## src/rtl/dst_buf_pkg.sv

```systemverilog
// ----------------------------------------------------------------------------
// dst_buf_pkg
//   Shared types and constants for the destination port buffer.
//   - NUM_PORTS / ADDR_W : four destination queues, 2-bit address
//   - DATA_W / TYPE_W    : beat payload width and packet type width
//   - buf_entry_t        : one queued beat {pack_t, payload, eop}
//   - arb_state_t        : output arbiter state (IDLE / LOCK)
//   - rr_pick()          : round-robin selection starting after 'last'
// ----------------------------------------------------------------------------
package dst_buf_pkg;

    localparam int NUM_PORTS = 4;
    localparam int ADDR_W    = 2;
    localparam int DATA_W    = 8;
    localparam int TYPE_W    = 2;

    typedef struct packed {
        logic [TYPE_W-1:0] pack_t;
        logic [DATA_W-1:0] payload;
        logic              eop;
    } buf_entry_t;

    typedef enum logic {
        IDLE = 1'b0,
        LOCK = 1'b1
    } arb_state_t;

    // Scan last+1, last+2, ... (mod NUM_PORTS). The loop runs from the
    // farthest candidate to the nearest so the nearest requester wins.
    function automatic logic [ADDR_W-1:0] rr_pick(input logic [ADDR_W-1:0]    last,
                                                  input logic [NUM_PORTS-1:0] req);
        logic [ADDR_W-1:0] idx;
        rr_pick = last;
        for (int i = NUM_PORTS; i >= 1; i--) begin
            idx = last + ADDR_W'(i);
            if (req[idx]) begin
                rr_pick = idx;
            end
        end
    endfunction

endpackage

```

## src/rtl/dst_fifo.sv

```systemverilog
// ----------------------------------------------------------------------------
// dst_fifo
//   Single-clock FIFO holding buf_entry_t beats for one destination port.
//   Ports:
//     clk, reset      : clock, asynchronous active-low reset
//     wr_en, wr_data  : push one entry (caller guarantees !full)
//     rd_en, rd_data  : pop the head entry (caller guarantees !empty);
//                       rd_data always shows the current head
//     full, empty     : occupancy flags
//   Parameter DEPTH: entries, power of two, >= 2.
// ----------------------------------------------------------------------------
module dst_fifo
    import dst_buf_pkg::*;
#(
    parameter int DEPTH = 4
) (
    input  logic       clk,
    input  logic       reset,
    input  logic       wr_en,
    input  buf_entry_t wr_data,
    input  logic       rd_en,
    output buf_entry_t rd_data,
    output logic       full,
    output logic       empty
);

    localparam int PTR_W = $clog2(DEPTH);
    localparam int CNT_B = PTR_W + 1;

    buf_entry_t       mem_q [DEPTH];
    logic [PTR_W-1:0] wr_ptr_q, wr_ptr_d;
    logic [PTR_W-1:0] rd_ptr_q, rd_ptr_d;
    logic [CNT_B-1:0] count_q, count_d;

    // Pointers wrap naturally because DEPTH is a power of two.
    always_comb begin
        wr_ptr_d = wr_ptr_q;
        rd_ptr_d = rd_ptr_q;
        count_d  = count_q;
        if (wr_en) begin
            wr_ptr_d = wr_ptr_q + 1'b1;
        end
        if (rd_en) begin
            rd_ptr_d = rd_ptr_q + 1'b1;
        end
        if (wr_en && !rd_en) begin
            count_d = count_q + 1'b1;
        end else if (!wr_en && rd_en) begin
            count_d = count_q - 1'b1;
        end
    end

    always_ff @(posedge clk or negedge reset) begin
        if (!reset) begin
            wr_ptr_q <= '0;
            rd_ptr_q <= '0;
            count_q  <= '0;
        end else begin
            wr_ptr_q <= wr_ptr_d;
            rd_ptr_q <= rd_ptr_d;
            count_q  <= count_d;
        end
    end

    // Storage carries data only; contents are meaningless while empty.
    always_ff @(posedge clk) begin
        if (wr_en) begin
            mem_q[wr_ptr_q] <= wr_data;
        end
    end

    assign rd_data = mem_q[rd_ptr_q];
    assign full    = (count_q == CNT_B'(DEPTH));
    assign empty   = (count_q == '0);

endmodule

```

## src/rtl/dst_port_buffer.sv

```systemverilog
// ----------------------------------------------------------------------------
// dst_port_buffer
//   Buffers routed beats into one FIFO per destination port and drains them
//   onto a single output channel with packet-locked round-robin arbitration.
//   Ports:
//     clk, reset                      : clock, asynchronous active-low reset
//     dst_valid/dst_ready             : inbound handshake
//     dst_addr, pack_t, payload, eop  : inbound beat
//     ack                             : 1-cycle pulse after each accepted eop
//     out_valid/out_ready             : outbound handshake
//     out_port, out_pack_t, out_data,
//     out_eop                         : outbound beat and its source queue
//     pkt_cnt                         : per-port completed-packet counters,
//                                       port p at [p*CNT_W +: CNT_W]
//   Build option: define DST_BUF_STATS_EN to add pkt_cnt and its counters.
// ----------------------------------------------------------------------------
module dst_port_buffer
    import dst_buf_pkg::*;
#(
    parameter int DEPTH = 4,
    parameter int CNT_W = 16
) (
    input  logic              clk,
    input  logic              reset,
    input  logic              dst_valid,
    output logic              dst_ready,
    input  logic [ADDR_W-1:0] dst_addr,
    input  logic [TYPE_W-1:0] pack_t,
    input  logic [DATA_W-1:0] payload,
    input  logic              eop,
    output logic              ack,
    output logic              out_valid,
    input  logic              out_ready,
    output logic [ADDR_W-1:0] out_port,
    output logic [TYPE_W-1:0] out_pack_t,
    output logic [DATA_W-1:0] out_data,
    output logic              out_eop
`ifdef DST_BUF_STATS_EN
    ,
    output logic [NUM_PORTS*CNT_W-1:0] pkt_cnt
`endif
);

    logic [NUM_PORTS-1:0] full, empty, wr_en, rd_en;
    buf_entry_t           wr_entry;
    buf_entry_t           rd_entry [NUM_PORTS];
    buf_entry_t           head;
    logic                 accept, xfer;

    arb_state_t           state_q, state_d;
    logic [ADDR_W-1:0]    grant_q, grant_d;
    logic [ADDR_W-1:0]    last_q, last_d;
    logic                 ack_q;

    assign wr_entry = '{pack_t: pack_t, payload: payload, eop: eop};

    for (genvar p = 0; p < NUM_PORTS; p++) begin : g_fifo
        dst_fifo #(
            .DEPTH   (DEPTH)
        ) u_fifo (
            .clk     (clk),
            .reset   (reset),
            .wr_en   (wr_en[p]),
            .wr_data (wr_entry),
            .rd_en   (rd_en[p]),
            .rd_data (rd_entry[p]),
            .full    (full[p]),
            .empty   (empty[p])
        );
    end

    // A full queue refuses a beat even if it is being drained this cycle.
    assign dst_ready = !full[dst_addr];
    assign accept    = dst_valid && dst_ready;

    assign head      = rd_entry[grant_q];
    assign out_valid = (state_q == LOCK) && !empty[grant_q];
    assign xfer      = out_valid && out_ready;

    always_comb begin
        wr_en = '0;
        rd_en = '0;
        if (accept) begin
            wr_en[dst_addr] = 1'b1;
        end
        if (xfer) begin
            rd_en[grant_q] = 1'b1;
        end
    end

    // The queue head is only meaningful while out_valid; zero it otherwise
    // so stale storage never leaks onto the output.
    assign out_port   = grant_q;
    assign out_pack_t = out_valid ? head.pack_t  : '0;
    assign out_data   = out_valid ? head.payload : '0;
    assign out_eop    = out_valid ? head.eop     : 1'b0;
    assign ack        = ack_q;

    // LOCK holds the grant until the eop beat leaves, even when the granted
    // queue runs dry mid-packet, so packets never interleave.
    always_comb begin
        state_d = state_q;
        grant_d = grant_q;
        last_d  = last_q;
        case (state_q)
            IDLE: begin
                if (|(~empty)) begin
                    grant_d = rr_pick(last_q, ~empty);
                    state_d = LOCK;
                end
            end
            LOCK: begin
                if (xfer && head.eop) begin
                    last_d  = grant_q;
                    state_d = IDLE;
                end
            end
            default: state_d = IDLE;
        endcase
    end

    // last resets to the highest port so port 0 has first priority.
    always_ff @(posedge clk or negedge reset) begin
        if (!reset) begin
            state_q <= IDLE;
            grant_q <= '0;
            last_q  <= ADDR_W'(NUM_PORTS - 1);
            ack_q   <= 1'b0;
        end else begin
            state_q <= state_d;
            grant_q <= grant_d;
            last_q  <= last_d;
            ack_q   <= accept && eop;
        end
    end

`ifdef DST_BUF_STATS_EN
    logic [CNT_W-1:0] cnt_q [NUM_PORTS];

    always_ff @(posedge clk or negedge reset) begin
        if (!reset) begin
            for (int p = 0; p < NUM_PORTS; p++) begin
                cnt_q[p] <= '0;
            end
        end else if (xfer && head.eop) begin
            cnt_q[grant_q] <= cnt_q[grant_q] + 1'b1;
        end
    end

    always_comb begin
        pkt_cnt = '0;
        for (int p = 0; p < NUM_PORTS; p++) begin
            pkt_cnt[p*CNT_W +: CNT_W] = cnt_q[p];
        end
    end
`endif

endmodule

```

## config.mk

```make
export PLATFORM = ihp-sg13g2
export DESIGN_NAME = dst_port_buffer
export DESIGN_NICKNAME = d
export VERILOG_FILES = /design/src/rtl/dst_buf_pkg.sv /design/src/rtl/dst_fifo.sv /design/src/rtl/dst_port_buffer.sv
export SDC_FILE = /design/constraint.sdc
export NUM_CORES = 1
export LEC_CHECK = 0
export BUFFER_PORTS_ARGS = -buffer_cell sg13g2_buf_2
export CAP_MARGIN = 10
export CORE_ASPECT_RATIO = 0.6
export CORE_UTILIZATION = 65
export DETAILED_ROUTE_END_ITERATION = 7
export PLACE_DENSITY = 0.84
export SLEW_MARGIN = 15
export SYNTH_ARGS = -nofsm -noshare
export SYNTH_HDL_FRONTEND = slang
export SYNTH_HIERARCHICAL = 1
export SYNTH_SLANG_ARGS = --single-unit
```

## constraint.sdc

```tcl
create_clock -name clk -period 2.89 [get_ports clk]
set_input_delay 0.1445 -clock clk [delete_from_list [all_inputs] [get_ports clk]]
set_output_delay 0.1445 -clock clk [all_outputs]
set_load 0.005 [all_outputs]
```

==> results of run 1 <==
==> worst max-delay path: cells and delay by family, from the launching register on <==
| family | cells | cell delay, ns |
|---|---|---|
| AND/OR/NAND/NOR | 5 | 1.00 |
| flip-flops | 1 | 0.20 |
| buffers and inverters | 2 | 0.30 |
==> cell usage in the layout (no fill, tap or decap), drive strengths merged <==
cell and count:
inv 12, and2 11, nand4 3, xor2 12
mux4 55, o21ai 8, and4 1, nand2b 9
nand2 16, nor2b 24, dlygate4sd3 1, a21oi 2
a221oi 1, nor2 12, xnor2 16, a22oi 4
a21o 1, tiehi 176, nand3 5, buf 124
dfrbpq 210, nor3 12, nand3b 10, mux2 180
and3 1
==> sequential cells by signal (all words and copies together) (netlist names) <==
signal	flops
ack	1
g_fifo.u_fifo/count_q	12
g_fifo.u_fifo/mem_q	176
g_fifo.u_fifo/rd_ptr_q	8
g_fifo.u_fifo/wr_ptr_q	8
last_q	2
out_port	2
state_q	1
==> final cells by class <==
class | instances | area, µm²
tie cells | 176 | 1280
flip-flops and latches | 210 | 10300
multi-input cells | 383 | 6920
inverters | 12 | 65.3
fillers | 912 | 6000
repair buffers | 91 | 728
clock buffers | 34 | 1430
==> cells in the mapped netlist (all sizes together) <==
library cell / count / area, µm²
nor3: 12 / 138
and4: 1 / 14.5
dfrbpq: 210 / 10300
a22oi: 4 / 43.4
nand3b: 10 / 127
nand2: 16 / 116
nand4: 3 / 32.7
nand2b: 9 / 81.6
mux2: 180 / 3270
nand3: 5 / 45.4
and3: 1 / 12.7
o21ai: 8 / 72.6
a21o: 1 / 12.7
mux4: 55 / 2100
inv: 12 / 65.3
and2: 11 / 99.8
xor2: 12 / 174
buf: 36 / 626
tiehi: 4 / 29.0
a21oi: 2 / 18.1
nor2b: 24 / 218
xnor2: 16 / 232
a221oi: 1 / 14.5
nor2: 12 / 102
==> per-stage QoR <==
stage               power [µW]  setup WS (ns)  hold WS (ns)  cell area (µm²)  instances
global route             12400          0.787        0.0265            20700        906
detailed placement        9580           1.18         0.292            19300        871
finish                   12000          0.946        0.0483            20700        906
floorplan                 8760           1.63         0.235            19200        817
CTS                      12000          0.939       0.00522            20700        905
global placement          9430           1.27         0.282            19300        871
==> metal layers <==
metal / global-route usage (%) / up-vias / part of all wire [%]
Metal1: - / 2919 / -
Metal2: 21.1 / 2666 / 50
Metal3: 16.9 / 40 / 49
Metal4: 0.229 / 0 / 0.91
Metal5: 0 / - / 0
==> worst min path at each step <==
| stage | from | endpoint | slack (ns) | cells past startpoint |
|---|---|---|---|---|
| finish | eop | ack | 0.05 | 2 |
| CTS | dst_valid | ack | 0.005 | 2 |
| global route | payload[6] | g_fifo[0].u_fifo/mem_q[0][7] | 0.03 | 2 |
| floorplan | dst_valid | ack | 0.23 | 1 |
| global placement | g_fifo[1].u_fifo/count_q[2] | g_fifo[1].u_fifo/count_q[2] | 0.28 | 1 |
| detailed placement | g_fifo[2].u_fifo/count_q[2] | g_fifo[2].u_fifo/count_q[2] | 0.29 | 1 |
==> timing repair <==
item,CTS,global route
resized for setup,0,0
hold buffers,0,1
endpoints found under the hold margin,0,1
==> kinds of logic after synthesis <==
group / Yosys count
muxes: 235
xor gates and xnor gates: 28
buffers and inverters: 48
AOI/OAI and AO/OA: 16
other: 4
DFF: 210
and+or+nand+nor: 104
==> power by group through the flow <==
stage	clock, µW	combinational [µW]	sequential, µW
after CTS	2410	3020	6560
after detailed placement	0	2990	6580
final	2390	3040	6550
after global routing	2520	3240	6680
after floorplan	0	2500	6260
after global placement	0	2930	6500
==> report_table.html, run 1 <==
<table>
<tr><th>Metric</th><th>Value</th></tr>
<tr><th colspan="2">Outcome</th></tr>
<tr><td>Result of the run</td><td>complete, no violations</td></tr>
<tr><th colspan="2">Critical path</th></tr>
<tr><td>Critical Path Source Type</td><td>flop</td></tr>
<tr><td>Startpoint of the worst register-to-register path</td><td>g_fifo[2].u_fifo/count_q[0]</td></tr>
<tr><td>Worst setup path endpoint</td><td>out_data[0]</td></tr>
<tr><td>Critical path data arrival time</td><td>1.80 ns</td></tr>
<tr><td>Kind of end point of the critical path</td><td>output pin</td></tr>
<tr><td>Worst path cell trace</td><td>nor3_1, nand2b_1, nand4_1, and2_1, buf_1, nor2b_1, buf_2</td></tr>
<tr><td>Kind of critical path</td><td>flop to output pin</td></tr>
<tr><td>Critical Path Max Stage Delay</td><td>0.45 ns</td></tr>
<tr><td>Crit-path max FO</td><td>8</td></tr>
<tr><td>Worst reg-to-reg path cell count</td><td>8</td></tr>
<tr><td>Slowest CP cell</td><td>nor3_1</td></tr>
<tr><td>Critical path required time</td><td>2.75 ns</td></tr>
<tr><td>Register-to-register setup slack</td><td>1.15 ns</td></tr>
<tr><td>Reg2Reg Capture Point</td><td>g_fifo[2].u_fifo/mem_q[1][4]</td></tr>
<tr><td>Startpoint of the worst setup timing path</td><td>g_fifo[0].u_fifo/count_q[0]</td></tr>
<tr><th colspan="2">Global routing</th></tr>
<tr><td>Remaining global-route overflow</td><td>0</td></tr>
<tr><td>Maximum number of pins on one net before global-route repair</td><td>9</td></tr>
<tr><td>Number of global-route vias before repair</td><td>6,306</td></tr>
<tr><td>Total global routing track utilization</td><td>9.48%</td></tr>
<tr><td>Number of antenna violations at the first check in global routing</td><td>0</td></tr>
<tr><td>First-pass GRT wire length</td><td>45,100 µm</td></tr>
<tr><th colspan="2">Pwr</th></tr>
<tr><td>Net switching share of the total power</td><td>21.7%</td></tr>
<tr><td>Leak</td><td>0.546 µW</td></tr>
<tr><td>Relative contribution of the clock network to total power</td><td>20.0%</td></tr>
<tr><td>Power per cell area</td><td>579 nW/µm²</td></tr>
<tr><td>Switching power summed over all nets</td><td>2600 µW</td></tr>
<tr><td>Internal power consumption</td><td>9390 µW</td></tr>
<tr><td>Sequential share of power</td><td>54.7%</td></tr>
<tr><td>Maximum resistive drop on vdd</td><td>6.83 mV</td></tr>
<tr><td>Power share of the combinational group</td><td>25.3%</td></tr>
<tr><th colspan="2">Finish</th></tr>
<tr><td>Final net count</td><td>923</td></tr>
<tr><td>Utilization after layout</td><td>77.5%</td></tr>
<tr><td>Share of layout cells above drive strength 1</td><td>8.17%</td></tr>
<tr><td>Number of diodes added for antenna fixing</td><td>0</td></tr>
<tr><td>Area Overhead vs Synth</td><td>15.5%</td></tr>
<tr><th colspan="2">Place</th></tr>
<tr><td>Weighted congestion reported at the end of routability-driven placement</td><td>0.453</td></tr>
<tr><td>Port Buf Inserts</td><td>32</td></tr>
<tr><td>HPWL after DPL</td><td>22,100 µm</td></tr>
<tr><th colspan="2">Detailed routing</th></tr>
<tr><td>Number of DRC violations after detailed routing</td><td>0</td></tr>
<tr><td>Metal2 Routed Length</td><td>14,400 µm</td></tr>
<tr><td>Drt wl/cell</td><td>31.8 µm</td></tr>
<tr><td>Vias per inst</td><td>6.21</td></tr>
<tr><td>Iteration-0 DRC count of the detailed router</td><td>211</td></tr>
<tr><td>First-pass DRT Iterations</td><td>4</td></tr>
<tr><td>Total vias in the final route</td><td>5,625</td></tr>
<tr><td>Antenna violation net count after detailed routing</td><td>0</td></tr>
<tr><td>Aggregate routed wire length</td><td>28,800 µm</td></tr>
<tr><td>Metal3 wire length</td><td>14,100 µm</td></tr>
<tr><td>Total length of routed Metal4 wires</td><td>261 µm</td></tr>
<tr><th colspan="2">Synth</th></tr>
<tr><td>Mean Syn Cell Area</td><td>27.8 µm²</td></tr>
<tr><td>Post-Synthesis Cells</td><td>645</td></tr>
<tr><td>Combinational family with the most area after synthesis</td><td>multiplexers</td></tr>
<tr><td>Multiplexer area fraction after synthesis</td><td>29.9%</td></tr>
<tr><td>Cell Area, Synth</td><td>17,900 µm²</td></tr>
<tr><td>Number of storage elements in the synthesis netlist</td><td>210</td></tr>
<tr><td>Xor and xnor area share after synthesis</td><td>2.27%</td></tr>
<tr><td>Share of synthesized area occupied by flip-flops and latches</td><td>57.4%</td></tr>
<tr><td>Total of warnings raised by yosys</td><td>7</td></tr>
<tr><td>Simple-gate share of the synthesized area</td><td>5.51%</td></tr>
<tr><td>Number of distinct library cells after synthesis</td><td>30</td></tr>
<tr><td>Complex-gate fraction of the synthesized area</td><td>0.900%</td></tr>
<tr><th colspan="2">Die</th></tr>
<tr><td>Floorplan die width</td><td>249 µm</td></tr>
<tr><td>Starting utilization of the core area</td><td>67.1%</td></tr>
<tr><td>Height of the die</td><td>164 µm</td></tr>
<tr><td>Cell Rows</td><td>33</td></tr>
<tr><td>Core Footprint</td><td>26,700 µm²</td></tr>
<tr><td>Number of tapcells</td><td>0</td></tr>
<tr><td>Overall die area</td><td>40,800 µm²</td></tr>
<tr><td>IO Count</td><td>33</td></tr>
<tr><th colspan="2">Timing</th></tr>
<tr><td>Slew headroom</td><td>78.7%</td></tr>
<tr><td>Fin. Hold Viols</td><td>0</td></tr>
<tr><td>Worst setup skew after layout</td><td>0.00516 ns</td></tr>
<tr><td>Max-fanout violation count</td><td>0</td></tr>
<tr><td>Minimum period implied by the final worst setup slack</td><td>1.94 ns</td></tr>
<tr><td>Pin slew with the least headroom to its limit</td><td>0.533 ns</td></tr>
<tr><td>Number of pins with negative max-slew slack in the final report</td><td>0</td></tr>
<tr><td>Setup-failing EPs final</td><td>0</td></tr>
<tr><td>Setup total negative slack</td><td>0 ns</td></tr>
<tr><td>Unrepaired setup endpoints after global routing</td><td>false</td></tr>
<tr><td>Max Freq</td><td>0.514 GHz</td></tr>
<tr><td>Final worst-path cycle share</td><td>67.3%</td></tr>
<tr><th colspan="2">Clock network</th></tr>
<tr><td>Number of sinks handled by clock tree synthesis</td><td>210</td></tr>
<tr><td>Count of H-tree levels built during CTS</td><td>2</td></tr>
<tr><td>Root buffer selected by CTS</td><td>buf_8</td></tr>
<tr><td>CTS Buf Count</td><td>32</td></tr>
<tr><td>Buffer depth of the longest clock path</td><td>3</td></tr>
<tr><td>Post-CTS setup buffer count</td><td>0</td></tr>
<tr><td>CTS tree</td><td>built</td></tr>
<tr><td>Clock latency reported for the late side of the worst-skew pair</td><td>0.29 ns</td></tr>
<tr><td>Clock input transition at the sequential cells of the worst setup and hold paths</td><td>0.03 ns</td></tr>
<tr><th colspan="2">Worst hold path</th></tr>
<tr><td>Class of the worst hold path</td><td>input pin to flop</td></tr>
<tr><th colspan="2">Run</th></tr>
<tr><td>Max-capacitance violation count</td><td>0</td></tr>
</table>
Note: power is estimated with default switching activity, not from simulation.
==> inputs of run 2 (changes only) <==
CORE_UTILIZATION = 55   (was 65)
PLACE_DENSITY = 0.75   (was 0.84)
clock period = 1.6 ns   (was 2.89 ns; I/O delays follow)
==> run 2 against run 1 <==
Net effect:
- non-clock buffer count grew 26
- total power grew 82%
- critical path type unchanged
- routed wire length grew 4.6%
==> report_table.html, run 2 (synthesized netlist as in run 1, its figures left out) <==
<table>
<tr><th>Metric</th><th>Value</th></tr>
<tr><th colspan="2">Timing</th></tr>
<tr><td>Number of pins with negative max-slew slack in the final report</td><td>0</td></tr>
<tr><td>Setup total negative slack</td><td>0 ns</td></tr>
<tr><td>Setup-failing EPs final</td><td>0</td></tr>
<tr><td>Slew headroom</td><td>87.2%</td></tr>
<tr><td>Final worst-path cycle share</td><td>94.5%</td></tr>
<tr><td>Max-fanout violation count</td><td>0</td></tr>
<tr><td>Unrepaired setup endpoints after global routing</td><td>false</td></tr>
<tr><td>Pin slew with the least headroom to its limit</td><td>0.321 ns</td></tr>
<tr><td>Max Freq</td><td>0.661 GHz</td></tr>
<tr><td>Fin. Hold Viols</td><td>0</td></tr>
<tr><td>Minimum period implied by the final worst setup slack</td><td>1.51 ns</td></tr>
<tr><td>Worst setup skew after layout</td><td>0.00548 ns</td></tr>
<tr><th colspan="2">Finish</th></tr>
<tr><td>Top reg by flops</td><td>g_fifo.u_fifo/mem_q</td></tr>
<tr><td>Largest registers ranked by flip-flop count</td><td>g_fifo.u_fifo/mem_q (176), g_fifo.u_fifo/count_q (12)</td></tr>
<tr><td>Leading cell type in the layout, fill and taps excluded</td><td>dfrbpq_1</td></tr>
<tr><td>Number of diodes added for antenna fixing</td><td>0</td></tr>
<tr><td>Commonest cells after routing, fill and taps aside</td><td>209 x dfrbpq_1, 180 x mux2_1, 176 x tiehi, 59 x buf_1, 55 x mux4_1</td></tr>
<tr><td>Fillers</td><td>1,337</td></tr>
<tr><td>Flip-flop count of the largest register after layout</td><td>176</td></tr>
<tr><td>Area used by sequential logic in the layout</td><td>10,300 µm²</td></tr>
<tr><td>Share of layout cells above drive strength 1</td><td>11.1%</td></tr>
<tr><td>Area Overhead vs Synth</td><td>17.8%</td></tr>
<tr><td>Area used by multi-input combinational logic</td><td>6960 µm²</td></tr>
<tr><td>Final non-filler cell total</td><td>932</td></tr>
<tr><td>Final net count</td><td>949</td></tr>
<tr><th colspan="2">Detailed routing</th></tr>
<tr><td>Total length of routed Metal4 wires</td><td>195 µm</td></tr>
<tr><td>Vias per inst</td><td>6.04</td></tr>
<tr><td>Metal2 Routed Length</td><td>15,000 µm</td></tr>
<tr><td>Metal3 wire length</td><td>14,900 µm</td></tr>
<tr><td>Number of DRC violations after detailed routing</td><td>0</td></tr>
<tr><td>First-pass DRT Iterations</td><td>4</td></tr>
<tr><td>Iteration-0 DRC count of the detailed router</td><td>181</td></tr>
<tr><td>Drt wl/cell</td><td>32.3 µm</td></tr>
<tr><td>Antenna violation net count after detailed routing</td><td>0</td></tr>
<tr><td>Aggregate routed wire length</td><td>30,100 µm</td></tr>
<tr><td>Total vias in the final route</td><td>5,625</td></tr>
<tr><th colspan="2">Die</th></tr>
<tr><td>Overall die area</td><td>46,900 µm²</td></tr>
<tr><td>Cell Rows</td><td>36</td></tr>
<tr><td>Floorplan die width</td><td>268 µm</td></tr>
<tr><td>Starting utilization of the core area</td><td>56.6%</td></tr>
<tr><td>IO Count</td><td>33</td></tr>
<tr><td>Core Footprint</td><td>31,700 µm²</td></tr>
<tr><td>Number of tapcells</td><td>0</td></tr>
<tr><td>Height of the die</td><td>175 µm</td></tr>
<tr><th colspan="2">Critical path</th></tr>
<tr><td>Startpoint of the worst register-to-register path</td><td>g_fifo[0].u_fifo/count_q[0]</td></tr>
<tr><td>Reg2Reg Capture Point</td><td>g_fifo[0].u_fifo/mem_q[3][9]</td></tr>
<tr><td>Worst setup path endpoint</td><td>out_data[6]</td></tr>
<tr><td>Kind of end point of the critical path</td><td>output pin</td></tr>
<tr><td>Register-to-register setup slack</td><td>0.10 ns</td></tr>
<tr><td>Critical path data arrival time</td><td>1.43 ns</td></tr>
<tr><td>Startpoint of the worst setup timing path</td><td>g_fifo[3].u_fifo/rd_ptr_q[0]</td></tr>
<tr><td>Critical Path Source Type</td><td>flop</td></tr>
<tr><td>Critical path required time</td><td>1.52 ns</td></tr>
<tr><td>Crit-path max FO</td><td>7</td></tr>
<tr><td>Kind of critical path</td><td>flop to output pin</td></tr>
<tr><td>Worst reg-to-reg path cell count</td><td>7</td></tr>
<tr><th colspan="2">Global routing</th></tr>
<tr><td>First-pass GRT wire length</td><td>46,100 µm</td></tr>
<tr><td>Number of antenna violations at the first check in global routing</td><td>0</td></tr>
<tr><td>Maximum number of pins on one net before global-route repair</td><td>9</td></tr>
<tr><td>Total global routing track utilization</td><td>8.40%</td></tr>
<tr><td>Number of global-route vias before repair</td><td>6,298</td></tr>
<tr><td>Remaining global-route overflow</td><td>0</td></tr>
<tr><th colspan="2">Pwr</th></tr>
<tr><td>Net switching share of the total power</td><td>21.7%</td></tr>
<tr><td>Relative contribution of the clock network to total power</td><td>20.0%</td></tr>
<tr><td>Sequential share of power</td><td>53.9%</td></tr>
<tr><td>Maximum resistive drop on vdd</td><td>8.99 mV</td></tr>
<tr><td>Power share of the combinational group</td><td>26.1%</td></tr>
<tr><td>Switching power summed over all nets</td><td>4730 µW</td></tr>
<tr><td>Power per cell area</td><td>1030 nW/µm²</td></tr>
<tr><td>Internal power consumption</td><td>17,100 µW</td></tr>
<tr><td>Leak</td><td>0.829 µW</td></tr>
<tr><th colspan="2">Outcome</th></tr>
<tr><td>Result of the run</td><td>complete, no violations</td></tr>
<tr><th colspan="2">Place</th></tr>
<tr><td>Weighted congestion reported at the end of routability-driven placement</td><td>0.455</td></tr>
<tr><td>Port Buf Inserts</td><td>32</td></tr>
<tr><td>Placed cells</td><td>890</td></tr>
<tr><td>HPWL after DPL</td><td>22,800 µm</td></tr>
<tr><th colspan="2">Clock network</th></tr>
<tr><td>Root buffer selected by CTS</td><td>buf_8</td></tr>
<tr><td>Count of H-tree levels built during CTS</td><td>2</td></tr>
<tr><td>Clock input transition at the sequential cells of the worst setup and hold paths</td><td>0.03 ns</td></tr>
<tr><td>Buffer depth of the longest clock path</td><td>3</td></tr>
<tr><td>Clock latency reported for the late side of the worst-skew pair</td><td>0.30 ns</td></tr>
<tr><td>CTS tree</td><td>built</td></tr>
<tr><td>Number of sinks handled by clock tree synthesis</td><td>210</td></tr>
<tr><td>CTS Buf Count</td><td>32</td></tr>
<tr><th colspan="2">Run</th></tr>
<tr><td>Max-capacitance violation count</td><td>0</td></tr>
<tr><th colspan="2">Worst hold path</th></tr>
<tr><td>Class of the worst hold path</td><td>input pin to flop</td></tr>
</table>
==> run 2: power by group through the flow <==
| stage | sequential (µW) | combinational [µW] | clock [µW] |
|---|---|---|---|
| after floorplan | 11300 | 4520 | 0 |
| after global placement | 11600 | 5520 | 0 |
| after detailed placement | 11800 | 5620 | 0 |
| after CTS | 11800 | 5700 | 4380 |
| after global routing | 12000 | 6140 | 4550 |
| final | 11800 | 5700 | 4350 |
==> run 2: area by class of cell <==
class,count,area share [%]
Sequential cell,210,48.7
Multi-Input combinational cell,383,33.0
Clock buffer,34,6.79
Tie cell,176,6.05
Timing Repair Buffer,117,5.17
Inverter,12,0.309
==> run 2: worst min-delay path by stage <==
| stage | startpoint | to | slack, ns | cells past startpoint |
|---|---|---|---|---|
| floorplan | dst_valid | ack | 0.17 | 1 |
| global placement | dst_valid | ack | 0.26 | 2 |
| detailed placement | dst_valid | ack | 0.25 | 2 |
| CTS | payload[3] | g_fifo[2].u_fifo/mem_q[1][4] | 0.001 | 2 |
| global route | payload[3] | g_fifo[2].u_fifo/mem_q[1][4] | 0.002 | 2 |
| finish | payload[1] | g_fifo[0].u_fifo/mem_q[0][2] | 0.02 | 2 |
==> run 2: what timing repair did <==
action / 4_1_cts / 5_1_grt
pin swaps: 0 / 5
resized for setup: 9 / 8
endpoints found under the setup margin: 10 / 36
setup buffers: 0 / 4
hold buffers: 4 / 0
hold endpoints to repair: 3 / 0
==> run 2: metrics by stage <==
| stage | hold WS [ns] | area, µm² | setup slack (ns) | power [µW] | utilization [%] |
|---|---|---|---|---|---|
| after floorplan | 0.170 | 19200 | 0.340 | 15800 | - |
| after global placement | 0.256 | 19500 | 0.182 | 17200 | 61.6 |
| after detailed placement | 0.255 | 19500 | 0.0736 | 17400 | 61.6 |
| after CTS | 0.00135 | 21000 | 0.00986 | 21800 | 66.4 |
| after global routing | 0.00237 | 21100 | 0.0161 | 22600 | 66.7 |
| final | 0.0151 | 21100 | 0.0882 | 21800 | 66.7 |
==> run 2: worst max-delay path, stage by stage (launching register included) <==
cell and delay, ns:
dfrbpq_1 0.22, buf_2 0.22, mux4_1 0.30, mux4_1 0.23
nor2b_1 0.09, buf_2 0.08
==> run 2: per-layer routing <==
metal / global-route usage, % / up-vias / share of wire (%)
Metal1: - / 2961 / -
Metal4: 0.0278 / 0 / 0.65
Metal5: 0 / - / 0
Metal2: 18.6 / 2629 / 50
Metal3: 15.3 / 35 / 50
==> inputs of run 3 (changes only) <==
CORE_UTILIZATION = 26   (was 55)
PLACE_DENSITY = 0.39   (was 0.75)
==> run 3 against run 2 <==
Net effect:
- first-iteration DRC count down 2.8%
- routed wire length up 18%
- register-to-register slack better by 0.07 ns
- critical path depth unchanged
- combinational power up 5.4%
==> report_table.html, run 3 (synthesized netlist as in run 1, its figures left out) <==
<table>
<tr><th>Metric</th><th>Value</th></tr>
<tr><th colspan="2">Finish</th></tr>
<tr><td>Top reg by flops</td><td>g_fifo.u_fifo/mem_q</td></tr>
<tr><td>Final net count</td><td>965</td></tr>
<tr><td>Share of layout cells above drive strength 1</td><td>13.0%</td></tr>
<tr><td>Number of diodes added for antenna fixing</td><td>0</td></tr>
<tr><td>Area used by sequential logic in the layout</td><td>10,300 µm²</td></tr>
<tr><td>Area Overhead vs Synth</td><td>19.1%</td></tr>
<tr><td>Commonest cells after routing, fill and taps aside</td><td>206 x dfrbpq_1, 180 x mux2_1, 176 x tiehi, 62 x buf_1, 57 x buf_2</td></tr>
<tr><td>Leading cell type in the layout, fill and taps excluded</td><td>dfrbpq_1</td></tr>
<tr><td>Area used by multi-input combinational logic</td><td>6960 µm²</td></tr>
<tr><td>Fillers</td><td>4,321</td></tr>
<tr><td>Flip-flop count of the largest register after layout</td><td>176</td></tr>
<tr><td>Largest registers ranked by flip-flop count</td><td>g_fifo.u_fifo/mem_q (176), g_fifo.u_fifo/count_q (12)</td></tr>
<tr><td>Final standard cell area without fillers</td><td>21,300 µm²</td></tr>
<tr><th colspan="2">Detailed routing</th></tr>
<tr><td>Aggregate routed wire length</td><td>35,600 µm</td></tr>
<tr><td>Total vias in the final route</td><td>5,551</td></tr>
<tr><td>Metal2 Routed Length</td><td>14,800 µm</td></tr>
<tr><td>Metal3 wire length</td><td>20,700 µm</td></tr>
<tr><td>First-pass DRT Iterations</td><td>4</td></tr>
<tr><td>Total length of routed Metal4 wires</td><td>22 µm</td></tr>
<tr><td>Number of DRC violations after detailed routing</td><td>0</td></tr>
<tr><td>Drt wl/cell</td><td>37.5 µm</td></tr>
<tr><td>Vias per inst</td><td>5.86</td></tr>
<tr><td>Iteration-0 DRC count of the detailed router</td><td>176</td></tr>
<tr><td>Antenna violation net count after detailed routing</td><td>0</td></tr>
<tr><th colspan="2">Worst hold path</th></tr>
<tr><td>Min-Delay Endpoint</td><td>g_fifo[0].u_fifo/mem_q[3][4]</td></tr>
<tr><td>Class of the worst hold path</td><td>input pin to flop</td></tr>
<tr><td>Number of cells on the worst hold path</td><td>2</td></tr>
<tr><td>Startpoint of the tightest hold check path</td><td>payload[3]</td></tr>
<tr><th colspan="2">Timing</th></tr>
<tr><td>Worst setup skew after layout</td><td>0.00512 ns</td></tr>
<tr><td>Slew headroom</td><td>85.4%</td></tr>
<tr><td>Unrepaired setup endpoints after global routing</td><td>false</td></tr>
<tr><td>Setup-failing EPs final</td><td>0</td></tr>
<tr><td>Final worst-path cycle share</td><td>93.3%</td></tr>
<tr><td>Max-fanout violation count</td><td>0</td></tr>
<tr><td>Final-layout worst hold slack</td><td>0.0423 ns</td></tr>
<tr><td>Fin. Hold Viols</td><td>0</td></tr>
<tr><td>Pin slew with the least headroom to its limit</td><td>0.367 ns</td></tr>
<tr><td>Minimum period implied by the final worst setup slack</td><td>1.49 ns</td></tr>
<tr><td>Max Freq</td><td>0.670 GHz</td></tr>
<tr><td>Number of pins with negative max-slew slack in the final report</td><td>0</td></tr>
<tr><th colspan="2">Clock network</th></tr>
<tr><td>Number of sinks handled by clock tree synthesis</td><td>210</td></tr>
<tr><td>Clock input transition at the sequential cells of the worst setup and hold paths</td><td>0.02 ns</td></tr>
<tr><td>Buffer depth of the longest clock path</td><td>3</td></tr>
<tr><td>CTS Buf Count</td><td>32</td></tr>
<tr><td>Count of H-tree levels built during CTS</td><td>2</td></tr>
<tr><td>Clock latency reported for the late side of the worst-skew pair</td><td>0.25 ns</td></tr>
<tr><td>CTS tree</td><td>built</td></tr>
<tr><td>Root buffer selected by CTS</td><td>buf_16</td></tr>
<tr><th colspan="2">Critical path</th></tr>
<tr><td>Register-to-register setup slack</td><td>0.17 ns</td></tr>
<tr><td>Critical path required time</td><td>1.52 ns</td></tr>
<tr><td>Critical Path Source Type</td><td>flop</td></tr>
<tr><td>Count of buffering cells on the critical path with inverters included</td><td>2</td></tr>
<tr><td>Slowest CP cell</td><td>mux4_1</td></tr>
<tr><td>Crit-path max FO</td><td>8</td></tr>
<tr><td>Kind of critical path</td><td>flop to output pin</td></tr>
<tr><td>Kind of end point of the critical path</td><td>output pin</td></tr>
<tr><td>Worst reg-to-reg path cell count</td><td>8</td></tr>
<tr><td>Critical Path Max Stage Delay</td><td>0.32 ns</td></tr>
<tr><td>Worst path cell trace</td><td>buf_4, mux4_1, mux4_1, nor2b_1, buf_2</td></tr>
<tr><td>Startpoint of the worst register-to-register path</td><td>g_fifo[2].u_fifo/count_q[0]</td></tr>
<tr><td>Reg2Reg Capture Point</td><td>g_fifo[2].u_fifo/mem_q[1][4]</td></tr>
<tr><td>Critical path data arrival time</td><td>1.41 ns</td></tr>
<tr><td>Cell type group with the largest total delay on the critical path</td><td>multiplexers</td></tr>
<tr><td>Most frequent cell on the critical path</td><td>mux4_1</td></tr>
<tr><th colspan="2">Die</th></tr>
<tr><td>Overall die area</td><td>89,100 µm²</td></tr>
<tr><td>Floorplan die width</td><td>374 µm</td></tr>
<tr><td>IO Count</td><td>33</td></tr>
<tr><td>Core Footprint</td><td>67,800 µm²</td></tr>
<tr><td>Height of the die</td><td>238 µm</td></tr>
<tr><td>Number of tapcells</td><td>0</td></tr>
<tr><td>Starting utilization of the core area</td><td>26.4%</td></tr>
<tr><td>Cell Rows</td><td>53</td></tr>
<tr><th colspan="2">Pwr</th></tr>
<tr><td>Maximum resistive drop on vdd</td><td>8.71 mV</td></tr>
<tr><td>Total chip power</td><td>22,500 µW</td></tr>
<tr><td>Power per cell area</td><td>1050 nW/µm²</td></tr>
<tr><td>Leak</td><td>3.04 µW</td></tr>
<tr><th colspan="2">Global routing</th></tr>
<tr><td>Total global routing track utilization</td><td>5.26%</td></tr>
<tr><td>Number of global-route vias before repair</td><td>6,420</td></tr>
<tr><td>First-pass GRT wire length</td><td>51,500 µm</td></tr>
<tr><td>Maximum number of pins on one net before global-route repair</td><td>9</td></tr>
<tr><td>Remaining global-route overflow</td><td>0</td></tr>
<tr><td>Number of antenna violations at the first check in global routing</td><td>0</td></tr>
<tr><th colspan="2">Place</th></tr>
<tr><td>Standard cell area after detailed placement</td><td>19,600 µm²</td></tr>
<tr><td>Weighted congestion reported at the end of routability-driven placement</td><td>0.447</td></tr>
<tr><td>HPWL after DPL</td><td>27,900 µm</td></tr>
<tr><td>Port Buf Inserts</td><td>32</td></tr>
<tr><th colspan="2">Run</th></tr>
<tr><td>Max-capacitance violation count</td><td>0</td></tr>
<tr><th colspan="2">Outcome</th></tr>
<tr><td>Result of the run</td><td>complete, no violations</td></tr>
</table>
-- run 3: changes by cell type in the layout (fill, tap and decap cells not counted), sizes merged --
cell	delta
dlygate4sd3	-2
buf	+18
-- run 3: per-stage QoR --
step                TNS [ns]  instances  worst slack, ns  utilization (%)
floorplan                  0        817            0.340                -
global placement           0        907            0.178             29.0
detailed placement         0        907            0.181             29.0
CTS                  -0.0248        943          -0.0248             31.4
global route               0        948          0.00164             31.5
finish                     0        948            0.107             31.5
-- run 3: how the worst max path moves through the flow --
stage / startpoint / end / slack, ns / cells past startpoint
floorplan: g_fifo[2].u_fifo/rd_ptr_q[0] / last_q[0] / 0.34 / 7
global placement: g_fifo[3].u_fifo/rd_ptr_q[1] / last_q[1] / 0.18 / 5
detailed placement: g_fifo[1].u_fifo/count_q[1] / g_fifo[0].u_fifo/count_q[1] / 0.18 / 7
CTS: g_fifo[3].u_fifo/rd_ptr_q[0] / out_data[6] / -0.02 / 6
global route: g_fifo[2].u_fifo/count_q[1] / g_fifo[2].u_fifo/mem_q[1][4] / 0.002 / 8
finish: g_fifo[2].u_fifo/rd_ptr_q[0] / out_pack_t[1] / 0.11 / 5
-- run 3: timing repair --
item / 4_1_cts / 5_1_grt
hold buffers: 2 / 0
setup endpoints to repair: 9 / 10
gates resized for setup: 14 / 11
pin swaps: 1 / 1
setup buffers: 0 / 5
endpoints found under the hold margin: 2 / 0
gates cloned: 0 / 0
-- run 3: layout make-up --
class	instances	area share, %
Inverter	12	0.306
Timing Repair Buffer	133	5.67
Sequential cell	210	48.2
Clock buffer	34	7.22
Multi-Input combinational cell	383	32.6
Tie cell	176	5.98
-- run 3: power by group --
group          internal [µW]  switching [µW]
Sequential             10600            1100
Combinational           3740            2270
Clock                   3090            1620
-- run 3: metal layers --
layer	vias to the layer above	global-route usage [%]	share of wire, %
Metal5	-	0	0
Metal3	6	11.4	58
Metal1	3013	-	-
Metal2	2532	9.35	42
Metal4	0	0	0.062
